==> src/rtl/bus_select_decoder.sv <==
// rtl/bus_select_decoder.sv - queued one-hot bus source select with timed holds
//
// Purpose: requests (5-bit source code + 3-bit hold length) are queued in a
// DEPTH-entry FIFO and replayed as a one-hot Select vector.  Each code is held
// for max(len,1) cycles, and every hold is followed by one all-zero turnaround
// cycle, so two sources are never driven in adjacent cycles.
//
// Ports:
//   clk        system clock, rising edge
//   clr        synchronous active-high reset
//   req_valid  request present on req_code/req_len
//   req_ready  FIFO has room (count < DEPTH)
//   req_code   bus source index 0..31
//   req_len    hold length in cycles, 0 treated as 1
//   Select     registered one-hot source enable
//   busy       FSM is not IDLE
//   done       one-cycle pulse during the turnaround cycle after a hold
//   count      current FIFO occupancy

module bus_select_decoder #(
    parameter int DEPTH = 4
) (
    input  logic                     clk,
    input  logic                     clr,
    input  logic                     req_valid,
    output logic                     req_ready,
    input  logic [4:0]               req_code,
    input  logic [2:0]               req_len,
    output logic [31:0]              Select,
    output logic                     busy,
    output logic                     done,
    output logic [$clog2(DEPTH):0]   count
);

    localparam int AW = $clog2(DEPTH);
    localparam logic [AW:0] FULL = (AW + 1)'(DEPTH);

    typedef enum logic [1:0] {
        IDLE  = 2'd0,
        DRIVE = 2'd1,
        GAP   = 2'd2
    } state_t;

    state_t          state;
    logic [7:0]      mem [DEPTH];
    logic [AW-1:0]   wr_ptr;
    logic [AW-1:0]   rd_ptr;
    logic [2:0]      hold;

    logic            push;
    logic            pop;
    logic [7:0]      head;
    logic [4:0]      head_code;
    logic [2:0]      head_len;
    logic [2:0]      head_hold;

    assign req_ready = (count < FULL);
    assign push      = req_valid && req_ready;
    // IDLE and GAP both take the next entry; occupancy is the pre-edge value,
    // so an entry written on this edge cannot also be read on it.
    assign pop       = (state != DRIVE) && (count != '0);
    assign busy      = (state != IDLE);

    assign head      = mem[rd_ptr];
    assign head_code = head[7:3];
    assign head_len  = head[2:0];
    assign head_hold = (head_len == 3'd0) ? 3'd0 : head_len - 3'd1;

    // Storage has no reset; entries are only read when count says they are valid.
    always_ff @(posedge clk) begin
        if (!clr && push) begin
            mem[wr_ptr] <= {req_code, req_len};
        end
    end

    always_ff @(posedge clk) begin
        if (clr) begin
            wr_ptr <= '0;
            rd_ptr <= '0;
            count  <= '0;
            state  <= IDLE;
            Select <= '0;
            done   <= 1'b0;
            hold   <= '0;
        end else begin
            // Pointers are AW bits wide, so the increment wraps modulo DEPTH.
            if (push) begin
                wr_ptr <= wr_ptr + 1'b1;
            end
            if (pop) begin
                rd_ptr <= rd_ptr + 1'b1;
            end

            case ({push, pop})
                2'b10:   count <= count + 1'b1;
                2'b01:   count <= count - 1'b1;
                default: count <= count;
            endcase

            done <= 1'b0;
            case (state)
                IDLE, GAP: begin
                    if (pop) begin
                        Select <= 32'd1 << head_code;
                        hold   <= head_hold;
                        state  <= DRIVE;
                    end else begin
                        Select <= '0;
                        state  <= IDLE;
                    end
                end
                DRIVE: begin
                    if (hold != 3'd0) begin
                        hold <= hold - 3'd1;
                    end else begin
                        Select <= '0;
                        done   <= 1'b1;
                        state  <= GAP;
                    end
                end
                default: begin
                    Select <= '0;
                    state  <= IDLE;
                end
            endcase
        end
    end

endmodule

==> config.mk <==
export PLATFORM = ihp-sg13g2
export DESIGN_NAME = bus_select_decoder
export DESIGN_NICKNAME = d
export VERILOG_FILES = /design/src/rtl/bus_select_decoder.sv
export SDC_FILE = /design/constraint.sdc
export NUM_CORES = 1
export LEC_CHECK = 0
export ABC_AREA = 1
export BUFFER_PORTS_ARGS = -buffer_cell sg13g2_buf_2
export CORE_MARGIN = 20
export CORE_UTILIZATION = 35
export DETAILED_ROUTE_END_ITERATION = 7
export HOLD_SLACK_MARGIN = 0.03
export SYNTH_ARGS = -nofsm -noshare
export SYNTH_HDL_FRONTEND = slang
export SYNTH_SLANG_ARGS = --single-unit
export TNS_END_PERCENT = 5
==> constraint.sdc <==
create_clock -name clk -period 1.5 [get_ports clk]
set_clock_uncertainty 0.2 [all_clocks]
set_input_delay 0.3 -clock clk [delete_from_list [all_inputs] [get_ports clk]]
set_output_delay 0.3 -clock clk [all_outputs]
set_load 0.05 [all_outputs]
==> impl_results.md, run 1 <==
- HPWL Detailed: 9790 um
- Cells after DPL: 585
- Worst Path Required: 1.46 ns
- Crit-path leading delay family: buffers and inverters
- Setup CP Type: reg -> reg
- VDD IR max: 9.04 mV
- Arrival time worst endpoint: 1.35 ns
- First-pass GRT wire length: 20,200 um
- Core area: 0.0191 mm2
- Reg2Reg Setup Slack: 0.11 ns
- Cell Area, Synth: 0.00691 mm2
- P_sw: 2.12 mW
- Max-fanout violation count: 1
- Number of fill cells: 1,160
- Total grt overflow: 0
- Worst-Margin Slew: 0.190 ns
- Port bufs: 48
- Clock network power share: 29.0%
- 1st-iter DRT viols: 151
- Initial Utilization: 36.2%
- Top Ports: 49
- Xor-xnor portion of the synthesized cell area: 0.420%
- Most frequent cells in the layout: nand2_1, tiehi, dfrbpq_1
- Root buffer cell: buf_8
- Yosys warning total: 1
- Post-synthesis register bit count: 79
- Die ar.: 0.0326 mm2
- All-layer global routing usage: 5.39%
- Die height: 180 um
- Hold/Removal Path Class: in -> reg
- Row count: 36
- Final Hold Viols: 0
- Worst path max stage delay: 0.23 ns
- Clk Latency, worst-skew pair: 0.29 ns
- Cell taking the most area after synthesis: dfrbpq_1
- Final WS setup: 0.111 ns
- Tap Count: 0
- Post-synthesis compound-gate area fraction: 12.1%
- Sequential cell area: 0.00387 mm2
- Synth area leaders: dfrbpq_1, nand2_1, nand3_1
- Final Wtd Congestion: 0.509
- Critical path, cell by cell: buf_1 > a21oi_1 > o21ai_1 > nand2_2 > buf_2 > buf_1 > nand3_1 > a21oi_1
- Metal2 GRT Util: 12.8%
- Pwr Density: 892 mW/mm2
- Drt pass-1 iters: 4
- Mux contribution to synthesized area: 0%
- Synth top area share: 56.0%
- Setup crit end kind: register
- Synthesized netlist cell count: 442
- CTS tree: done
- Grt peak-use layer: Metal2
- Final WL: 12,600 um
- Fin. max-slew vios: 0
- Crit-path max FO: 8
- WL/cell: 20.8 um
- Clk sinks: 79
- GR Util Metal4: 0.0823%
- Rel. slew slack: 92.4%
- Most common cell after layout, fill and taps aside: nand2_1
- Clock tree buffer depth: 2
- Post-CTS Setup Inserts: 0
- CP startpoint kind: register
- Cts bufs inserted: 17
- Vias per inst: 5.36
- Status: finished, violations left
- CP max-delay cell: dfrbpq_2
- Remaining antenna violation count after routing: 0
- Largest net degree at the start of global routing: 17
- Number of vias in the routed layout: 3,232
- Clock edge transition at the registers on the reported setup and hold paths: 0.03 ns
- P_leak: 687 nW
- Area of the multi-input gates: 0.00262 mm2
- Metal3 usage: 9.13%
- Final Cycle Share: 92.6%
- Largest family of logic cells by synthesized area: simple AND/OR/NAND/NOR gates
- H-tree level count: 4
- Finished Layout Cells: 603
- Vias in the first global route: 3,343
- Antenna cell count: 0
- Fraction of layout cells with a size suffix above 1: 16.7%
- Sequential area share after synthesis: 56.0%
- Layout Nets: 615
- Tmin final: 1.39 ns
- Failing checks: fanout limit
- RSZ-0062 raised after global routing: true
- Final setup violation count: 0
- Int Power: 5.70 mW
- Initial antenna violation count: 0
- Sequential share of power: 46.5%
- Syn Area/Cell: 15.6 um2
- FMAX: 720 MHz
- Die W: 180 um
- Part of the power in combinational logic: 24.5%
- Simple-gate share of the synthesized area: 25.1%
- Bufs and invs on worst path: 3
- Switching Fraction: 27.1%
- Drt drc: 0
- Synth cell types: 23
- Pre-CTS WS: 0.00274 ns
- Max_cap viols: 0
- Syn-to-layout area delta: 27.1%
[cells by family (layout without fill, tap and decap cells)]
| family | after synthesis | in the layout |
|---|---|---|
| AO/OA/AOI/OAI | 91 | 91 |
| XOR/XNOR | 2 | 2 |
| buffers and inverters | 54 | 137 |
| flip-flops | 79 | 79 |
| other | 1 | 79 |
| AND/OR/NAND/NOR | 215 | 215 |
[synth_stat cells, drive strengths merged]
cell and instances:
a21oi 49, dfrbpq 79, o21ai 41, nor2b 14, nand2 121, nor3 6, xnor2 2, buf 23
a21o 1, nand3 49, nand2b 2, inv 31, tiehi 1, nor2 23
[per-stage QoR]
stage	area [um2]	util (%)	power, mW	TNS, ns	hold slack [ns]
final	8780	46.0	7.83	0	0.0505
after global routing	8780	46.0	8.23	-0.0319	0.0502
after CTS	8750	45.9	7.83	0	0.0352
after detailed placement	7990	41.9	5.53	0	0.0836
after global placement	7990	41.9	5.48	0	0.0788
after floorplan	7470	-	5.06	0	0.0676
[repair_timing]
item,in CTS,in global routing
pin swaps,0,1
resized for setup,1,8
hold buffers,0,0
setup endpoints to repair,1,32
gates cloned,0,0
[layout make-up]
cell class	count	area share (%)
multi-input cells	308	29.8
inverters	31	2.07
tie cells	79	6.53
clock inverters	1	0.0620
flip-flops and latches	79	44.1
repair buffers	88	8.83
clock buffers	17	8.54
[registers in the layout, summed over array words and instances (netlist names), named ones only]
signal	cells
count	3
wr_ptr	2
mem	32
state	2
rd_ptr	2
Select	32
done	1
hold	3
[power groups by stage]
stage	Clock, mW	Sequential (mW)	Combinational, mW
finish	2.27	3.64	1.92
CTS	2.32	3.64	1.88
global placement	0	3.65	1.83
detailed placement	0	3.66	1.87
floorplan	0	3.71	1.35
global route	2.40	3.68	2.16
[final timing paths]
path                                     startpoint                      to  cells after the start
worst max-delay path                       register  Select[7]$_SDFFE_PP0P_                      8
worst min-delay path                    req_code[1]     mem[1][4]$_DFFE_PP_                      3
worst max register to register             register  Select[7]$_SDFFE_PP0P_                      8
worst min register to register  mem[0][7]$_DFFE_PP_     mem[0][7]$_DFFE_PP_                      2
[tightest hold or removal path: cells and delay by family]
kind / cells / cell delay [ns]
compound gates: 1 / 0.07
buf+inv: 2 / 0.14
[routing by layer]
| metal | wire length (um) | vias to the layer above |
|---|---|---|
| Metal2 | 6410 | 1441 |
| Metal3 | 5970 | 39 |
| Metal4 | 186 | 0 |
| Metal5 | 0 | - |
| Metal1 | - | 1752 |
No activity file was read; power rests on OpenSTA's default activity.
==> run 2, diff against run 1 <==
--- a/config.mk
+++ b/config.mk
@@ -9,6 +9,7 @@
 export BUFFER_PORTS_ARGS = -buffer_cell sg13g2_buf_2
 export CORE_MARGIN = 20
 export CORE_UTILIZATION = 35
+export CTS_BUF_LIST = sg13g2_buf_8
 export DETAILED_ROUTE_END_ITERATION = 7
 export HOLD_SLACK_MARGIN = 0.03
 export SYNTH_ARGS = -nofsm -noshare
==> constraint.sdc (replaced) <==
create_clock -name clk -period 1.5 [get_ports clk]
set_clock_uncertainty 0.2 [all_clocks]
set_input_delay 0.3 -clock clk [delete_from_list [all_inputs] [get_ports clk]]
set_output_delay 0.3 -clock clk [all_outputs]
set_load 0.01 [all_outputs]
==> run 2 against run 1 <==
  * The run still ends with fanout limit unresolved
  * Largest power group unchanged
  * Highest routed layer unchanged
  * Total power decreased by 13%
  * Register-to-register slack about the same
  * Non-clock buffer count unchanged
  * Critical path depth unchanged
  * Die area unchanged
  * Sequential share of layout area increased by 1.9 points
  * Sequential cell count unchanged
  * Wire length decreased by 0.51%
  * Critical path type unchanged
  * Final area decreased by 4.1%
  * Fmax decreased by 0.15%
==> impl_results.md, run 2 (same netlist as run 1, synthesis figures left out) <==
- Drt pass-1 iters: 4
- Die ar.: 0.0326 mm2
- Hold/Removal Path Class: reg -> reg
- CP startpoint kind: register
- VDD IR max: 12.7 mV
- Post-CTS Hold Buffers: 0
- Total grt overflow: 0
- Clock tree buffer depth: 2
- Final Cycle Share: 92.8%
- Switching Fraction: 27.4%
- First-pass GRT wire length: 20,100 um
- Power, Total: 6.78 mW
- Fin. max-slew vios: 0
- Area after DPL: 0.00799 mm2
- 1st-iter DRT viols: 173
- Clk Latency, worst-skew pair: 0.23 ns
- Layout Nets: 615
- Final Cell Area: 0.00842 mm2
- All-layer global routing usage: 5.38%
- Post-CTS Setup Inserts: 0
- Initial Utilization: 36.2%
- Most frequent cells in the layout: nand2_1, tiehi, dfrbpq_1
- Initial antenna violation count: 0
- WL/cell: 20.7 um
- Max_cap viols: 0
- Vias in the first global route: 3,329
- Top Ports: 49
- Antenna cell count: 0
- Final Hold Viols: 0
- Sequential share of power: 53.6%
- Failing checks: fanout limit
- Biggest regs: Select x32, mem x32
- Cts bufs inserted: 17
- Crit-path max FO: 8
- Root buffer cell: buf_8
- Final Wtd Congestion: 0.509
- Row count: 36
- Drt drc: 0
- Setup CP Type: reg -> reg
- Remaining antenna violation count after routing: 0
- Setup crit end kind: register
- RSZ-0062 raised after global routing: true
- Tap Count: 0
- Die height: 180 um
- P_leak: 698 nW
- Vias per inst: 5.29
- Part of the power in combinational logic: 26.2%
- Max-fanout violation count: 1
- Arrival time worst endpoint: 1.29 ns
- HPWL Detailed: 9790 um
- H-tree level count: 4
- Reg2Reg Setup Slack: 0.11 ns
- CTS tree: done
- Pwr Density: 805 mW/mm2
- Int Power: 4.92 mW
- Core area: 0.0191 mm2
- Syn-to-layout area delta: 21.9%
- Port bufs: 48
- Largest net degree at the start of global routing: 17
- Worst-Margin Slew: 0.180 ns
- FMAX: 719 MHz
- Clk sinks: 79
- Rel. slew slack: 92.8%
- Clock edge transition at the registers on the reported setup and hold paths: 0.03 ns
- Number of vias in the routed layout: 3,189
- Final WL: 12,500 um
- P_sw: 1.86 mW
- Worst Path Required: 1.40 ns
- Fraction of layout cells with a size suffix above 1: 16.6%
- Status: finished, violations left
- Tmin final: 1.39 ns
- Number of fill cells: 1,195
- Final setup violation count: 0
- Most common cell after layout, fill and taps aside: nand2_1
- Clock network power share: 20.2%
- Die W: 180 um
[run 2: cell types whose count changed in the layout (fill, tap and decap cells not counted)]
cell | before | now
buf_2 | 54 | 55
buf_4 | 3 | 2
buf_16 | 16 | 0
nand2_2 | 7 | 6
nand2_1 | 114 | 115
buf_8 | 2 | 18
[run 2: per-layer routing]
metal,vias to the layer above,GRT usage [%],routed length [um]
Metal5,-,0,0
Metal4,0,0,69
Metal3,20,9.04,5950
Metal2,1418,12.9,6490
Metal1,1751,-,-
[run 2: power groups by stage]
stage | Clock [mW] | Sequential (mW) | Combinational (mW)
after floorplan | 0 | 3.61 | 1.33
after global placement | 0 | 3.65 | 1.71
after detailed placement | 0 | 3.66 | 1.74
after CTS | 1.41 | 3.64 | 1.75
after global routing | 1.48 | 3.67 | 2.01
final | 1.37 | 3.63 | 1.78
[run 2: through the flow]
step | instances | hold slack [ns] | TNS [ns] | util, % | setup slack, ns
after floorplan | 520 | 0.0676 | 0 | - | 0.277
after global placement | 585 | 0.0788 | 0 | 41.9 | 0.0402
after detailed placement | 585 | 0.0836 | 0 | 41.9 | 0.00274
after CTS | 603 | 0.0931 | 0 | 44.0 | 0.00825
after global routing | 603 | 0.105 | -0.0267 | 44.1 | -0.0267
final | 603 | 0.0924 | 0 | 44.1 | 0.109
[run 2: worst max-delay path, stage by stage, from the launching register on]
cell and delay (ns):
dfrbpq_2 0.23, buf_1 0.13, a21oi_1 0.08, o21ai_1 0.07, nand2_2 0.05, buf_2 0.12
buf_1 0.14, nand3_1 0.13, a21oi_1 0.09
[run 2: final timing paths]
path | startpoint | to | cells past startpoint
max | register | Select[7]$_SDFFE_PP0P_ | 8
min | mem[0][7]$_DFFE_PP_ | mem[0][7]$_DFFE_PP_ | 2
max reg2reg | register | Select[7]$_SDFFE_PP0P_ | 8
min reg2reg | mem[0][7]$_DFFE_PP_ | mem[0][7]$_DFFE_PP_ | 2
[run 2: timing repair]
item | in CTS | in global routing
gates resized for setup | 1 | 6
pin swaps | 0 | 0
setup endpoints to repair | 1 | 32
[run 2: layout make-up]
| type | count | area [um2] | area share, % |
|---|---|---|---|
| flip-flops and latches | 79 | 3870 | 46.0 |
| clock inverters | 1 | 5.44 | 0.0647 |
| tie cells | 79 | 573 | 6.81 |
| clock buffers | 17 | 401 | 4.76 |
| repair buffers | 88 | 769 | 9.14 |
| multi-input cells | 308 | 2610 | 31.1 |
| inverters | 31 | 181 | 2.16 |
==> run 3, diff against run 2 <==
--- a/config.mk
+++ b/config.mk
@@ -8,10 +8,11 @@
 export ABC_AREA = 1
 export BUFFER_PORTS_ARGS = -buffer_cell sg13g2_buf_2
 export CORE_MARGIN = 20
-export CORE_UTILIZATION = 35
+export CORE_UTILIZATION = 50
 export CTS_BUF_LIST = sg13g2_buf_8
 export DETAILED_ROUTE_END_ITERATION = 7
 export HOLD_SLACK_MARGIN = 0.03
+export PLACE_DENSITY = 0.72
 export SYNTH_ARGS = -nofsm -noshare
 export SYNTH_HDL_FRONTEND = slang
 export SYNTH_SLANG_ARGS = --single-unit
==> run 3 against run 2 <==
  * The run still ends with fanout limit unresolved
  * Wire length shrank 0.31%
  * Critical path depth is the same
  * Non-clock buffer count grew 2
  * Sequential share of layout area grew 0.098 points
  * Combinational power is essentially flat
  * Final area shrank 0.26%
  * Global-route usage grew 1.9 points
  * Fmax shrank 0.70%
  * Register-to-register slack is essentially flat
  * First-iteration DRC count shrank 12%
  * Core utilization grew 19 points
  * Final cell count grew 0.33%
  * Critical path type unchanged
==> impl_results.md, run 3 (same netlist as run 1, synthesis figures left out) <==
- Final setup violation count: 0
- Fin. max-slew vios: 0
- HPWL Detailed: 9810 um
- Metal2 wire length: 6620 um
- First-pass GRT wire length: 20,200 um
- VDD IR max: 9.11 mV
- Arrival time worst endpoint: 1.30 ns
- P_leak: 341 nW
- Largest net degree at the start of global routing: 17
- Critical path endpoint: Select[20]$_SDFFE_PP0P_
- FMAX: 714 MHz
- Die height: 158 um
- Final Hold Viols: 0
- Int Power: 4.91 mW
- 1st-iter DRT viols: 152
- Tmin final: 1.40 ns
- Drt pass-1 iters: 4
- Detailed-routed wire length on Metal3: 5580 um
- All-layer global routing usage: 7.24%
- Syn-to-layout area delta: 21.6%
- Layout Nets: 617
- Cells after DPL: 587
- Clock tree buffer depth: 2
- Most frequent cells in the layout: nand2_1, tiehi, dfrbpq_1
- Post-Route Utilization: 63.2%
- Top Ports: 49
- Final Wtd Congestion: 0.471
- Max-fanout violation count: 1
- Final WL: 12,500 um
- Initial Utilization: 52.0%
- Final WS setup: 0.0990 ns
- R2r worst-path depth: 8
- Biggest regs: Select x32, mem x32
- Vias per inst: 5.30
- Rel. slew slack: 91.5%
- Max_cap viols: 0
- Total grt overflow: 0
- WL Metal4: 242 um
- Setup CP Type: reg -> reg
- RSZ-0062 raised after global routing: true
- Clk Latency, worst-skew pair: 0.23 ns
- Worst Path Required: 1.40 ns
- Remaining antenna violation count after routing: 0
- Cts bufs inserted: 17
- Sequential share of power: 53.7%
- Reg2reg end: Select[20]$_SDFFE_PP0P_
- Clock network power share: 20.0%
- Fraction of layout cells with a size suffix above 1: 15.2%
- Port bufs: 48
- Drt drc: 0
- CP startpoint kind: register
- CTS tree: done
- Core area: 0.0133 mm2
- Row count: 30
- Reg2Reg Setup Slack: 0.1 ns
- Power, Total: 6.75 mW
- Most common cell after layout, fill and taps aside: nand2_1
- P_sw: 1.84 mW
- Setup crit end kind: register
- Pwr Density: 804 mW/mm2
- Status: finished, violations left
- Clock edge transition at the registers on the reported setup and hold paths: 0.03 ns
- Antenna cell count: 0
- Die ar.: 0.0248 mm2
- Tap Count: 0
- Clk sinks: 79
- Switching Fraction: 27.2%
- Die W: 158 um
- Final Cycle Share: 93.4%
- Failing checks: fanout limit
- WL/cell: 20.6 um
- Post-CTS Setup Inserts: 0
- Finished Layout Cells: 605
- H-tree level count: 4
- Number of fill cells: 715
- Crit-path max FO: 8
- Part of the power in combinational logic: 26.3%
- Pre-CTS WS: 0.0654 ns
- Hold/Removal Path Class: in -> reg
- Vias in the first global route: 3,339
- Top Metal Used: Metal5
- Worst hold margin: 0.0755 ns
- Initial antenna violation count: 0
- Root buffer cell: buf_8
- Worst-Margin Slew: 0.212 ns
- Number of vias in the routed layout: 3,208
run 3: cell count changes in the layout (fill, tap and decap cells not counted):
cell,change
buf_1,+5
nor2_2,-2
dfrbpq_1,+1
buf_8,-1
nand2_1,+2
nor2_1,+2
dfrbpq_2,-1
nand2_2,-2
buf_2,-2
run 3: routing by layer:
layer   vias to the layer above  track usage, %
Metal4                        2               0
Metal5                        -               0
Metal2                     1405            18.1
Metal1                     1757               -
Metal3                       44            11.6
run 3: worst min path at each step:
stage	startpoint	endpoint	depth (start not counted)
floorplan	mem[0][6]$_DFFE_PP_	mem[0][6]$_DFFE_PP_	2
global placement	mem[1][1]$_DFFE_PP_	mem[1][1]$_DFFE_PP_	2
detailed placement	mem[3][3]$_DFFE_PP_	mem[3][3]$_DFFE_PP_	2
CTS	clr	wr_ptr[0]$_SDFFE_PP0P_	2
global route	clr	wr_ptr[0]$_SDFFE_PP0P_	2
finish	clr	wr_ptr[0]$_SDFFE_PP0P_	2
run 3: area by class of cell:
type | count | area [um2] | share of cell area (%)
Inverter | 31 | 181 | 2.16
Sequential cell | 79 | 3870 | 46.1
Tie cell | 79 | 573 | 6.83
Multi-Input combinational cell | 308 | 2600 | 31.0
Clock inverter | 1 | 5.44 | 0.0648
Clock buffer | 17 | 401 | 4.78
Timing Repair Buffer | 90 | 764 | 9.10
run 3: power by group through the flow:
stage	registers (mW)	logic, mW	clock network [mW]
2_1_floorplan	3.61	1.33	0
3_3_place_gp	3.64	1.69	0
3_5_place_dp	3.65	1.75	0
4_1_cts	3.62	1.76	1.39
5_1_grt	3.65	1.99	1.47
6_report	3.62	1.78	1.35
run 3: metrics by stage:
step | area, um2 | TNS [ns]
floorplan | 7470 | 0
global placement | 7980 | 0
detailed placement | 7980 | 0
CTS | 8390 | 0
global route | 8400 | -0.0239
finish | 8400 | 0
run 3: critical path, stage by stage (launching register included):
cell and delay, ns:
dfrbpq_1 0.19, inv_2 0.08, buf_1 0.11, nand3_1 0.10, nand2_1 0.07, nand2_1 0.09, nor2_1 0.19, nand3_1 0.16
a21oi_1 0.09
run 3: what timing repair did:
item / 4_1_cts / 5_1_grt
gates resized for setup: 0 / 2
endpoints found under the setup margin: 0 / 22
hold buffers: 0 / 0
